$ cat config.mk
export PLATFORM = ihp-sg13g2
export DESIGN_NAME = vend_dispense_ctrl
export DESIGN_NICKNAME = d
export VERILOG_FILES = /design/src/rtl/vend_pkg.sv /design/src/rtl/vend_req_fifo.sv /design/src/rtl/vend_dispense_ctrl.sv
export SDC_FILE = /design/constraint.sdc
export NUM_CORES = 1
export LEC_CHECK = 0
export ABC_AREA = 1
export BUFFER_PORTS_ARGS = -buffer_cell sg13g2_buf_2
export CORE_ASPECT_RATIO = 0.9
export CORE_MARGIN = 22
export CORE_UTILIZATION = 45
export DETAILED_ROUTE_END_ITERATION = 8
export GPL_TIMING_DRIVEN = 0
export PLACE_DENSITY_LB_ADDON = 0.15
export SLEW_MARGIN = 20
export SYNTH_ARGS = -nofsm -noshare
export SYNTH_HDL_FRONTEND = slang
export SYNTH_SLANG_ARGS = --single-unit
$ cat constraint.sdc
create_clock -name clk -period 1.2 [get_ports clk]
set_input_delay 0.12 -clock clk [delete_from_list [all_inputs] [get_ports clk]]
set_output_delay 0.12 -clock clk [all_outputs]
set_load 0.01 [all_outputs]
$ cat src/rtl/vend_pkg.sv
// vend_pkg: shared definitions for the dispense controller.
//   - coin-code constants as driven on change_req
//   - FSM state encoding
//   - request FIFO entry layout and the change-code -> coin-count decode
package vend_pkg;

  localparam logic [1:0] NO_COIN = 2'b00;
  localparam logic [1:0] COIN5   = 2'b01;
  localparam logic [1:0] COIN10  = 2'b10;

  typedef enum logic [2:0] {
    S_IDLE       = 3'd0,
    S_VEND       = 3'd1,
    S_COIN_PULSE = 3'd2,
    S_COIN_WAIT  = 3'd3,
    S_FAULT      = 3'd4
  } state_t;

  // One queued request: dispense a product and/or eject 0..2 5rs coins.
  typedef struct packed {
    logic       vend;
    logic [1:0] coins;
  } req_t;

  // 10rs change is paid as two 5rs coins; the illegal code pays nothing.
  function automatic logic [1:0] coins_of(input logic [1:0] code);
    case (code)
      COIN5:   coins_of = 2'd1;
      COIN10:  coins_of = 2'd2;
      default: coins_of = 2'd0;
    endcase
  endfunction

endpackage

$ cat src/rtl/vend_req_fifo.sv
// vend_req_fifo: synchronous request FIFO.
//   clk, rst   : clock, synchronous active-high reset (empties the FIFO)
//   push, din  : write request; ignored when full unless a pop happens too
//   pop, dout  : read request / head entry (dout valid while !empty)
//   full, empty: occupancy flags
module vend_req_fifo
  import vend_pkg::*;
#(
  parameter int DEPTH = 4
) (
  input  logic clk,
  input  logic rst,
  input  logic push,
  input  req_t din,
  input  logic pop,
  output req_t dout,
  output logic full,
  output logic empty
);

  localparam int AW = $clog2(DEPTH);

  req_t           mem [DEPTH];
  logic [AW-1:0]  wr_ptr, rd_ptr;
  logic [AW:0]    count;
  logic           do_push, do_pop;

  assign full    = (count == (AW+1)'(DEPTH));
  assign empty   = (count == '0);
  assign do_pop  = pop && !empty;
  // A pop in the same cycle frees the head slot, so a full FIFO can still accept.
  assign do_push = push && (!full || do_pop);
  assign dout    = mem[rd_ptr];

  always_ff @(posedge clk) begin
    if (do_push) mem[wr_ptr] <= din;
  end

  always_ff @(posedge clk) begin
    if (rst) begin
      wr_ptr <= '0;
      rd_ptr <= '0;
      count  <= '0;
    end else begin
      if (do_push) wr_ptr <= wr_ptr + 1'b1;
      if (do_pop)  rd_ptr <= rd_ptr + 1'b1;
      case ({do_push, do_pop})
        2'b10:   count <= count + 1'b1;
        2'b01:   count <= count - 1'b1;
        default: count <= count;
      endcase
    end
  end

endmodule

$ cat src/rtl/vend_dispense_ctrl.sv
// vend_dispense_ctrl: buffers vend/change requests from the vending FSM and
// drives the product motor and the 5rs coin hopper, closing each actuation
// with its sense handshake and a timeout.
//   clk, rst      : clock, synchronous active-high reset
//   vend_req      : dispense request
//   change_req    : 00 none, 01 5rs, 10 10rs, 11 illegal (no coins)
//   motor_done    : product drop sensed
//   coin_sense    : one coin ejected (single-cycle)
//   motor_en      : product motor drive (registered)
//   hopper_pulse  : coin eject strobe (registered)
//   busy          : FSM active or requests queued
//   overflow      : sticky, a request was dropped on a full FIFO
//   fault         : sticky, actuator timeout (cleared only by rst)
//   vend_count    : completed vends, wraps
//   coin_count    : coins ejected, saturates
module vend_dispense_ctrl
  import vend_pkg::*;
#(
  parameter int DEPTH          = 4,
  parameter int MOTOR_TIMEOUT  = 16,
  parameter int HOPPER_TIMEOUT = 8,
  parameter int PULSE_LEN      = 2
) (
  input  logic       clk,
  input  logic       rst,
  input  logic       vend_req,
  input  logic [1:0] change_req,
  input  logic       motor_done,
  input  logic       coin_sense,
  output logic       motor_en,
  output logic       hopper_pulse,
  output logic       busy,
  output logic       overflow,
  output logic       fault,
  output logic [7:0] vend_count,
  output logic [7:0] coin_count
);

  localparam int TMAX = (MOTOR_TIMEOUT > HOPPER_TIMEOUT)
                      ? ((MOTOR_TIMEOUT > PULSE_LEN) ? MOTOR_TIMEOUT : PULSE_LEN)
                      : ((HOPPER_TIMEOUT > PULSE_LEN) ? HOPPER_TIMEOUT : PULSE_LEN);
  localparam int TW   = $clog2(TMAX + 1);

  state_t        state, nxt;
  logic [TW-1:0] tmr;
  logic [1:0]    remaining;
  req_t          push_req, head;
  logic          push, pop, full, empty;
  logic          coin_ok;

  always_comb begin
    push_req       = '0;
    push_req.vend  = vend_req;
    push_req.coins = coins_of(change_req);
  end

  assign push    = push_req.vend || (push_req.coins != 2'd0);
  assign pop     = (state == S_IDLE) && !empty;
  assign coin_ok = (state == S_COIN_WAIT) && coin_sense;

  vend_req_fifo #(.DEPTH(DEPTH)) u_fifo (
    .clk   (clk),
    .rst   (rst),
    .push  (push),
    .din   (push_req),
    .pop   (pop),
    .dout  (head),
    .full  (full),
    .empty (empty)
  );

  always_comb begin
    nxt = state;
    case (state)
      S_IDLE:
        if (!empty) nxt = head.vend ? S_VEND : S_COIN_PULSE;
      S_VEND:
        if (motor_done)                           nxt = (remaining != 2'd0) ? S_COIN_PULSE : S_IDLE;
        else if (tmr == TW'(MOTOR_TIMEOUT - 1))   nxt = S_FAULT;
      S_COIN_PULSE:
        if (tmr == TW'(PULSE_LEN - 1))            nxt = S_COIN_WAIT;
      S_COIN_WAIT:
        // remaining is decremented on this sense, so 1 means last coin.
        if (coin_sense)                           nxt = (remaining != 2'd1) ? S_COIN_PULSE : S_IDLE;
        else if (tmr == TW'(HOPPER_TIMEOUT - 1))  nxt = S_FAULT;
      S_FAULT:  nxt = S_FAULT;
      default:  nxt = S_IDLE;
    endcase
  end

  always_ff @(posedge clk) begin
    if (rst) begin
      state        <= S_IDLE;
      tmr          <= '0;
      remaining    <= '0;
      motor_en     <= 1'b0;
      hopper_pulse <= 1'b0;
      overflow     <= 1'b0;
      vend_count   <= '0;
      coin_count   <= '0;
    end else begin
      state <= nxt;
      // Per-state cycle counter, restarted on every state entry.
      if (nxt != state || state == S_IDLE || state == S_FAULT) tmr <= '0;
      else                                                      tmr <= tmr + 1'b1;

      if (pop)          remaining <= head.coins;
      else if (coin_ok) remaining <= remaining - 2'd1;

      // Motor drops in the same edge that leaves VEND (done or timeout),
      // so it is never on in FAULT and stops as soon as the drop is sensed.
      motor_en     <= (state == S_VEND) && (nxt == S_VEND);
      hopper_pulse <= (state == S_COIN_PULSE);

      if (push && full && !pop) overflow <= 1'b1;

      if (state == S_VEND && motor_done) vend_count <= vend_count + 8'd1;
      if (coin_ok && coin_count != 8'hFF) coin_count <= coin_count + 8'd1;
    end
  end

  assign fault = (state == S_FAULT);
  assign busy  = (state != S_IDLE) || !empty;

endmodule
==> results.txt, run 1 <==
----------------------------------------------------
[Yosys]
  Mean instance size in the synthesized netlist ... 15.1 um^2
  Top-area cell type share of the netlist area ... 0.529
  Number of warning messages in the yosys log ... 1
  Unique masters post-synth ... 25
  Library cell occupying the most area in the post-synthesis netlist ... dfrbpq_1
  Cell with the most instances after synthesis ... nand2_1
  Proportion of synthesized chip area in sequential cells ... 0.529
  Most area-consuming cells after synthesis ... dfrbpq_1 (53%), nand2_1 (8.5%), nand3_1 (5.1%)
  Gate count after technology mapping ... a little over 300
  Top cells by count, synth ... nand2_1 (54), dfrbpq_1 (50), inv_1 (35)
  Post-synthesis instance area ... 0.00463 mm^2
  Top_reg_cell synth ... dfrbpq_1
  Post-synthesis register bit count ... 50

[Timing]
  Slew headroom ... 0.916
  Unrepaired setup endpoints after global routing ... yes
  Final total negative setup slack ... 0 ns
  Max frequency ... around 0.87 GHz
  Setup clock skew after layout ... 0.00480 ns
  Pin slew with the least headroom to its limit ... 0.210 ns
  Final hold viol count ... 0
  Final critical path time including I/O delays and setup ... 1.15 ns
  Number of max-fanout violations in the final report ... 0
  Endpoints failing setup ... 0
  Post-route clock period utilization ... 0.958
  Worst hold margin ... about 0.033 ns
  Max-slew violations ... 0

[Setup path]
  CP max-delay cell ... dfrbpq_2
  Capture point of the worst reg-to-reg path ... coin_count[2]
  Startpoint type of the worst setup path ... flip-flop
  Type of the worst setup path ... reg -> reg
  Data required time at the worst endpoint ... approximately 1.3 ns
  Delay-heaviest family, CP ... simple AND/OR/NAND/NOR gates
  Stages on the worst setup path ... 10
  Most numerous cell on the critical path ... nand2_2
  Worst Path Buf+Inv ... 1
  R2r startpoint ... coin_count[1]
  CP cell instances ... nand3_1 > nor2b_2 > nand2_2 > nor2b_2 > nand2_2 > nand2_2 > nand2_2 > buf_1 > nand2_1 > a21oi_2
  Critical Path Sink Type ... flip-flop
  Arrival @ worst endpoint ... approximately 1.3 ns
  Worst setup startpoint ... coin_count[1]
  Worst setup endpoint ... coin_count[2]
  Slowest stage delay, CP ... 0.20 ns
  Cell depth of the worst flop-to-flop path ... 10
  Worst-case register-to-register setup slack ... 0.05 ns
  Largest fanout of any net on the critical path ... 7

[Status]
  Run status ... finished, final reports clean

[Pwr]
  Maximum vdd ir drop ... 0.00918 V
  Pwr/cell area ... 809 mW/mm^2
  Pleak ... just under 300 nW

[Layout]
  Area added between synthesis and finish ... 24.3%
  Share of final-layout standard cells stronger than drive strength 1 ... 0.193
  Final nets ... 434
  Diode insertion count for antenna repair ... 0
  Number of fill cells ... ~540

[Die]
  I/O Pins ... 28
  Initial core utilization ... 0.460
  Tapcell Cnt ... 0
  Core area ... 0.0101 mm^2
  Die span in x ... 151 um
  Area of the die ... between 0.02 and 0.025 mm^2
  Site Rows ... 25
  Die span in y ... roughly 140 um

[Run]
  Max-capacitance violation count ... 0

[Drt]
  Remaining design rule violation count ... 0
  Post-detailed-route count of antenna-violating nets ... 0
  Detail-routed net length per standard cell ... 17.7 um
  Number of vias per cell ... 4.98
  DRT iter0 DRCs ... 76
  1st-pass router iterations ... 4
  Via count ... 2148
  Total Routed Length ... 7630 um

[Place]
  Post-DP HPWL ... 5630 um
  Input/output buffers ... 26
  Routability congestion estimate ... approximately 0.45

[Min path]
  Hold-critical path depth ... 2
  Class of the worst hold path ... in -> reg

[Global route]
  Global route total overflow ... 0
  Overall routing resource usage ... 0.0502
  Global-route wire length before repair ... 11900 um
  Initial antenna violation count ... 0
  Largest net degree at the start of global routing ... 9
  Vias in the first global route ... 2080

[Clocking]
  Cts-stage hold buffer count ... 0
  Number of clock buffers inserted by TritonCTS ... 9
  Total clock sinks ... 50
  Root Driver ... buf_4
  TritonCTS clock tree ... built
  Worst skew pair latency ... 0.23 ns
  Number of buffers between clock root and the deepest sink ... 2
  H-tree depth reported by CTS ... 3
  Reg clk slew, reported paths ... about 0.05 ns

----------------------------------------------------
-- kinds of logic (layout without fill, tap and decap cells) --
logic type	count (synthesis)	count (layout)	share of synthesized area
other cells	1	50	0.00157
flops	50	50	0.529
buf+inv	41	117	0.0537
compound gates	51	51	0.102
simple gates	152	152	0.279
xor+xnor	11	11	0.0345
-- layout make-up --
| cell class | instances | area, um^2 | area share |
|---|---|---|---|
| Sequential cell | 50 | 2470 | 0.429 |
| Multi-Input combinational cell | 214 | 1990 | 0.346 |
| Timing Repair Buffer | 61 | 512 | 0.0889 |
| Tie cell | 50 | 363 | 0.0631 |
| Inverter | 38 | 236 | 0.0410 |
| Clock buffer | 9 | 131 | 0.0227 |
| Clock inverter | 6 | 32.7 | 0.00568 |
| Buffer | 3 | 21.8 | 0.00378 |
-- placed cells by master, fill, tap and decap left out, drive strengths merged --
master  instances
xnor2           8
nand2b          3
nand2          61
inv            44
xor2            3
dfrbpq         50
buf            73
nor2           26
nor4            1
nand3          26
and3            2
o21ai          24
nor3           22
nor2b           9
and2            2
a21oi          27
tiehi          50
-- per-layer routing --
metal | vias to the layer above | routed length [um] | global-route usage
Metal5 | - | 0 | 0
Metal4 | 0 | 89 | 0.000654
Metal1 | 1238 | - | -
Metal3 | 22 | 3190 | 0.0818
Metal2 | 888 | 4350 | 0.123
-- flip-flops by register name, indices dropped and copies added, names as in the netlist, named ones only --
name and cells:
u_fifo.mem 12, tmr 5, overflow 1, vend_count 8, hopper_pulse 1, remaining 2, motor_en 1, state 3
u_fifo.wr_ptr 2, coin_count 8, u_fifo.rd_ptr 2, u_fifo.count 3
-- power breakdown --
part	switching, W	internal [W]
Clock	0.000367	0.000291
Combinational	0.000689	0.000467
Sequential	0.000151	0.00269
-- timing repair --
item / 4_1_cts / 5_1_grt
cloned: 0 / 0
endpoints found under the setup margin: 26 / 27
setup buffers: 8 / 24
pin swaps: 3 / 16
resized for setup: 2 / 24
-- worst min path at each step --
stage | from | endpoint
2_1_floorplan | u_fifo.rd_ptr[1] | flip-flop
3_3_place_gp | u_fifo.mem[0][0] | u_fifo.mem[0][0]
3_5_place_dp | rst | vend_count[1]
4_1_cts | rst | vend_count[1]
5_1_grt | rst | vend_count[1]
6_report | rst | vend_count[1]
-- metrics by stage --
step / total power [W] / setup slack, ns / area [um^2] / util / instances
floorplan: 0.00356 / 0.130 / 4990 / - / 355
detailed placement: 0.00382 / -0.127 / 5240 / 0.521 / 384
global route: 0.00493 / -0.0380 / 5750 / 0.571 / 431
finish: 0.00465 / 0.0504 / 5750 / 0.571 / 431
global placement: 0.00380 / -0.0989 / 5220 / 0.519 / 381
CTS: 0.00456 / 0.00824 / 5480 / 0.545 / 407
Note: power is estimated with default switching activity, not from simulation.
==> run 2: changes to the inputs <==
--- a/config.mk
+++ b/config.mk
@@ -11,7 +11,6 @@
 export CORE_MARGIN = 22
 export CORE_UTILIZATION = 45
 export DETAILED_ROUTE_END_ITERATION = 8
-export GPL_TIMING_DRIVEN = 0
 export PLACE_DENSITY_LB_ADDON = 0.15
 export SLEW_MARGIN = 20
 export SYNTH_ARGS = -nofsm -noshare
==> results.txt, run 2 (synthesis gave the netlist of run 1 again) <==
----------------------------------------------------
[Status]
  Run status ... finished, final reports clean

[Drt]
  Remaining design rule violation count ... 0
  Total Routed Length ... 7900 um
  Routed length on Metal2 ... 4600 um
  Detail-routed net length per standard cell ... between 15 and 20 um
  Via count ... about 2200
  Number of vias per cell ... 5.07
  Length of routed Metal3 wiring ... 3150 um
  Metal4 Wirelength ... 138 um
  1st-pass router iterations ... 4
  DRT iter0 DRCs ... between 100 and 150
  Post-detailed-route count of antenna-violating nets ... 0

[Min path]
  Hold Path Sink ... vend_count[2]
  Class of the worst hold path ... in -> reg
  Hold-critical path depth ... 2
  Worst hold path startpoint ... rst

[Die]
  Site Rows ... 25
  Tapcell Cnt ... 0
  Area of the die ... 0.0212 mm^2
  I/O Pins ... 28
  Core area ... 0.0101 mm^2
  Die span in x ... between 150 and 200 um
  Initial core utilization ... 0.460
  Die span in y ... 140 um

[Pwr]
  Net switching fraction of the power ... 0.257
  Share of total power in the clock network ... 0.141
  Pwr/cell area ... 813 mW/mm^2
  Proportion of power drawn by flip-flops and latches ... 0.608
  Cell internal power dissipation ... 0.00345 W
  Pleak ... 289 nW
  Total chip power ... 0.00464 W
  Part of the power in combinational logic ... 0.251
  Net switching power of the design ... 0.00119 W
  Maximum vdd ir drop ... roughly 0.0071 V

[Clocking]
  Cts-stage hold buffer count ... 0
  Total clock sinks ... 50
  TritonCTS clock tree ... built
  Number of clock buffers inserted by TritonCTS ... 9
  H-tree depth reported by CTS ... 3
  Number of buffers between clock root and the deepest sink ... 2
  Reg clk slew, reported paths ... approximately 0.050 ns
  Worst skew pair latency ... about 0.23 ns
  Root Driver ... buf_4

[Global route]
  Global route total overflow ... 0
  Largest net degree at the start of global routing ... 9
  Overall routing resource usage ... 0.0520
  Vias in the first global route ... between 2000 and 2500
  Global-route wire length before repair ... 12400 um
  Initial antenna violation count ... 0

[Setup path]
  Capture point of the worst reg-to-reg path ... u_fifo.count[2]
  Most numerous cell on the critical path ... nand3_1
  Type of the worst setup path ... reg -> reg
  CP cell instances ... inv_1 > nand3_1 > buf_4 > a21oi_2 > buf_1 > nand2_2 > o21ai_1 > nand3_1 > nand2_1 > nor2_1
  Slowest stage delay, CP ... 0.20 ns
  Worst-case register-to-register setup slack ... 0.008 ns
  Critical Path Sink Type ... flip-flop
  Largest fanout of any net on the critical path ... 5
  Arrival @ worst endpoint ... 1.31 ns
  R2r startpoint ... state[2]
  Startpoint type of the worst setup path ... flip-flop
  Data required time at the worst endpoint ... 1.32 ns
  CP max-delay cell ... dfrbpq_2
  Worst setup startpoint ... state[2]
  Cell depth of the worst flop-to-flop path ... 10

[Timing]
  Endpoints failing setup ... 0
  Final hold viol count ... 0
  Unrepaired setup endpoints after global routing ... yes
  Setup clock skew after layout ... around 0.0056 ns
  Final critical path time including I/O delays and setup ... 1.19 ns
  Max frequency ... about 0.84 GHz
  Max-slew violations ... 0
  Pin slew with the least headroom to its limit ... 0.204 ns
  Post-route clock period utilization ... 0.993
  Worst hold margin ... 0.0864 ns
  Number of max-fanout violations in the final report ... 0
  Slew headroom ... 0.919
  Final Worst Setup Slack ... ~0.008 ns

[Layout]
  Number of fill cells ... 593
  Number of non-filler instances in the completed layout ... 433
  Largest reg by FF count ... u_fifo.mem
  End-of-flow core utilization ... 0.567
  Max FFs per register ... 12
  Top library cells by usage in the layout, fill and taps aside ... tiehi (50), nand2_1 (49), dfrbpq_1 (46), inv_1 (40), buf_1 (35)
  Diode insertion count for antenna repair ... 0
  Registers with the most flip-flops ... u_fifo.mem x12, coin_count x8, vend_count x8
  Area added between synthesis and finish ... 23.2%
  Most common cell after layout, fill and taps aside ... tiehi
  Share of final-layout standard cells stronger than drive strength 1 ... 0.166
  Final nets ... 436

[Place]
  Routability congestion estimate ... 0.453
  Input/output buffers ... 27
  Count of placed standard cells including taps ... 400
  Worst slack at placement ... 0.00537 ns
  Post-DP HPWL ... 6010 um

[Run]
  Max-capacitance violation count ... 0

----------------------------------------------------
[run 2: cell types whose count changed in the layout (fill, tap and decap cells not counted), sizes merged]
cell	previous run	this run
buf	73	75
[run 2: how the worst max path moves through the flow]
stage / to / slack [ns] / cells past startpoint
floorplan: coin_count[0] / 0.13 / 9
global placement: tmr[3] / 0.03 / 7
detailed placement: tmr[1] / 0.005 / 7
CTS: coin_count[1] / 0.007 / 10
global route: u_fifo.count[2] / -0.10 / 10
finish: u_fifo.count[2] / 0.008 / 10
[run 2: area by class of cell]
class | instances | area [um^2] | area share
Sequential cell | 50 | 2460 | 0.431
Multi-Input combinational cell | 214 | 1950 | 0.342
Timing Repair Buffer | 66 | 541 | 0.0948
Tie cell | 50 | 363 | 0.0636
Inverter | 38 | 229 | 0.0401
Clock buffer | 9 | 131 | 0.0229
Clock inverter | 6 | 32.7 | 0.00572
[run 2: timing repair]
action,in CTS,in global routing
endpoints found under the setup margin,3,15
setup buffers,2,16
pin swaps,0,10
gates resized for setup,0,12
gates cloned,0,0
[run 2: per-stage QoR]
step                      setup TNS (ns)  instance area, um^2
after floorplan                        0                 4990
after CTS                              0                 5550
final                                  0                 5710
after global placement                 0                 5370
after detailed placement               0                 5370
after global routing              -0.309                 5710
[run 2: power groups by stage]
stage | Combinational [W] | Sequential (W) | Clock [W]
floorplan | 0.000728 | 0.00283 | 0
global placement | 0.00101 | 0.00284 | 0
finish | 0.00117 | 0.00282 | 0.000653
detailed placement | 0.00103 | 0.00285 | 0
global route | 0.00132 | 0.00285 | 0.000743
CTS | 0.00108 | 0.00281 | 0.000685
[run 2: critical path, delay by kind of cell, from the launching register on]
kind	cells	cell delay [ns]
compound gates	2	0.26
buf+inv	3	0.26
flops	1	0.20
simple gates	5	0.37
[run 2: metal layers]
layer	global-route usage	vias up	part of all wire
Metal1	-	1235	-
Metal4	0	2	0.017
Metal5	0	-	0.00051
Metal2	0.134	924	0.58
Metal3	0.0797	35	0.40
==> run 3: changes to the inputs <==
--- a/config.mk
+++ b/config.mk
@@ -11,7 +11,8 @@
 export CORE_MARGIN = 22
 export CORE_UTILIZATION = 45
 export DETAILED_ROUTE_END_ITERATION = 8
-export PLACE_DENSITY_LB_ADDON = 0.15
+export GPL_ROUTABILITY_DRIVEN = 1
+export PLACE_DENSITY = 0.63
 export SLEW_MARGIN = 20
 export SYNTH_ARGS = -nofsm -noshare
 export SYNTH_HDL_FRONTEND = slang
==> results.txt, run 3 (synthesis gave the netlist of run 1 again) <==
----------------------------------------------------
[Timing]
  Final hold viol count ... 0
  Endpoints failing setup ... 0
  Slew headroom ... 0.924
  Number of max-fanout violations in the final report ... 0
  Post-route clock period utilization ... 0.936
  Final critical path time including I/O delays and setup ... 1.12 ns
  Max-slew violations ... 0
  Setup clock skew after layout ... about 0.0061 ns
  Max frequency ... 0.890 GHz
  Pin slew with the least headroom to its limit ... 0.191 ns

[Global route]
  Overall routing resource usage ... 0.0534
  Vias in the first global route ... roughly 2200
  GRT Metal2 Usage ... 0.136
  Global-route wire length before repair ... about 13000 um
  Initial antenna violation count ... 0
  Metal4 GRT Util ... 0
  Global route total overflow ... 0
  Layer with the highest usage ... Metal2
  Metal3 track demand over resource in global routing ... 0.0835
  Largest net degree at the start of global routing ... 9

[Layout]
  Share of final-layout standard cells stronger than drive strength 1 ... 0.161
  Combined flip-flop and latch cell area ... around 0.0025 mm^2
  Max FFs per register ... 12
  Area taken by multi-input logic gates ... between 0.0015 and 0.002 mm^2
  Largest reg by FF count ... u_fifo.mem
  Area added between synthesis and finish ... 23.3%
  Diode insertion count for antenna repair ... 0
  Number of fill cells ... 567
  Registers with the most flip-flops ... u_fifo.mem x12, coin_count x8, vend_count x8
  Final nets ... 437
  Most common cell after layout, fill and taps aside ... nand2_1
  End-of-flow core utilization ... 0.567
  Top library cells by usage in the layout, fill and taps aside ... nand2_1 (51), tiehi (50), dfrbpq_1 (49), inv_1 (39), buf_1 (35)

[Clocking]
  Worst skew pair latency ... 0.23 ns
  Number of clock buffers inserted by TritonCTS ... 9
  TritonCTS clock tree ... built
  H-tree depth reported by CTS ... 3
  Reg clk slew, reported paths ... 0.05 ns
  Root Driver ... buf_4
  Cts-stage hold buffer count ... 0
  Total clock sinks ... 50
  Number of buffers between clock root and the deepest sink ... 2

[Place]
  Post-DP HPWL ... 5970 um
  Input/output buffers ... 27
  Routability congestion estimate ... roughly 0.45

[Setup path]
  Largest fanout of any net on the critical path ... 5
  Arrival @ worst endpoint ... 1.23 ns
  Startpoint type of the worst setup path ... flip-flop
  Critical Path Sink Type ... flip-flop
  Data required time at the worst endpoint ... 1.31 ns
  Type of the worst setup path ... reg -> reg
  Cell depth of the worst flop-to-flop path ... 7

[Pwr]
  Pwr/cell area ... 812 mW/mm^2
  Maximum vdd ir drop ... 0.00742 V
  Total chip power ... 0.00463 W
  Pleak ... 293 nW

[Min path]
  Class of the worst hold path ... in -> reg
  Hold-critical path depth ... 2

[Drt]
  Via count ... 2176
  Total Routed Length ... roughly 8000 um
  1st-pass router iterations ... 4
  Remaining design rule violation count ... 0
  Post-detailed-route count of antenna-violating nets ... 0
  Detail-routed net length per standard cell ... 18.2 um
  Number of vias per cell ... 5.01
  DRT iter0 DRCs ... ~110

[Die]
  Site Rows ... 25
  Die span in y ... 140 um
  Area of the die ... 0.0212 mm^2
  Core area ... 0.0101 mm^2
  Tapcell Cnt ... 0
  Die span in x ... approximately 150 um
  Initial core utilization ... 0.460
  I/O Pins ... 28

[Status]
  Run status ... finished, final reports clean

[Run]
  Max-capacitance violation count ... 0

----------------------------------------------------
[run 3: changes by cell type in the layout (fill, tap and decap cells not counted), moves of 2 or more]
| cell | change |
|---|---|
| nand2_2 | -2 |
| nand2_1 | +2 |
| nor2_1 | -2 |
| a21oi_1 | +2 |
| nor2_2 | +2 |
| dfrbpq_1 | +3 |
| a21oi_2 | -2 |
| dfrbpq_2 | -3 |
[run 3: routing by layer]
| layer | part of all wire | wire length, um |
|---|---|---|
| Metal3 | 0.42 | 3310 |
| Metal5 | 0 | 0 |
| Metal2 | 0.56 | 4420 |
| Metal4 | 0.019 | 150 |
[run 3: area by class of cell]
cell class,instances,area share
clock buffer,9,0.0229
clock inverter,6,0.00572
sequential,50,0.429
inverter,38,0.0404
timing repair buffer,67,0.0963
tie,50,0.0636
multi-input combinational,214,0.342
[run 3: worst paths after layout]
path                          from          endpoint  slack [ns]
hold / removal                 rst     vend_count[6]        0.08
hold reg to reg   u_fifo.mem[3][1]  u_fifo.mem[3][1]        0.30
setup reg to reg            tmr[0]            tmr[1]        0.08
setup / recovery            tmr[0]            tmr[1]        0.08
[run 3: repair_timing]
action / in CTS / in global routing
setup buffers: 2 / 17
gates cloned: 0 / 0
pin swaps: 0 / 8
endpoints found under the setup margin: 1 / 20
gates resized for setup: 0 / 10
[run 3: through the flow]
stage / hold WS, ns / worst slack (ns) / std cells / area [um^2] / TNS (ns)
2_1_floorplan: 0.267 / 0.130 / 355 / 4990 / 0
3_3_place_gp: 0.279 / 0.0567 / 400 / 5370 / 0
3_5_place_dp: 0.285 / 0.0281 / 400 / 5370 / 0
4_1_cts: 0.0657 / 0.00450 / 417 / 5540 / 0
5_1_grt: 0.0619 / -0.0248 / 434 / 5710 / -0.124
6_report: 0.0755 / 0.0767 / 434 / 5710 / 0
[run 3: power by group]
| group | total (W) | internal (W) | switching (W) |
|---|---|---|---|
| clock | 0.000661 | 0.000292 | 0.000369 |
| sequential | 0.00282 | 0.00268 | 0.000142 |
| combinational | 0.00116 | 0.000472 | 0.000683 |
| total | 0.00463 | 0.00344 | 0.00119 |
[run 3: worst max-delay path, stage by stage (launching register included)]
cell      delay, ns
dfrbpq_1       0.24
nand3_1        0.18
nor2_2         0.10
nand2_1        0.08
a21oi_1        0.08
nand3_1        0.12
nor2_2         0.13
nor3_1         0.07
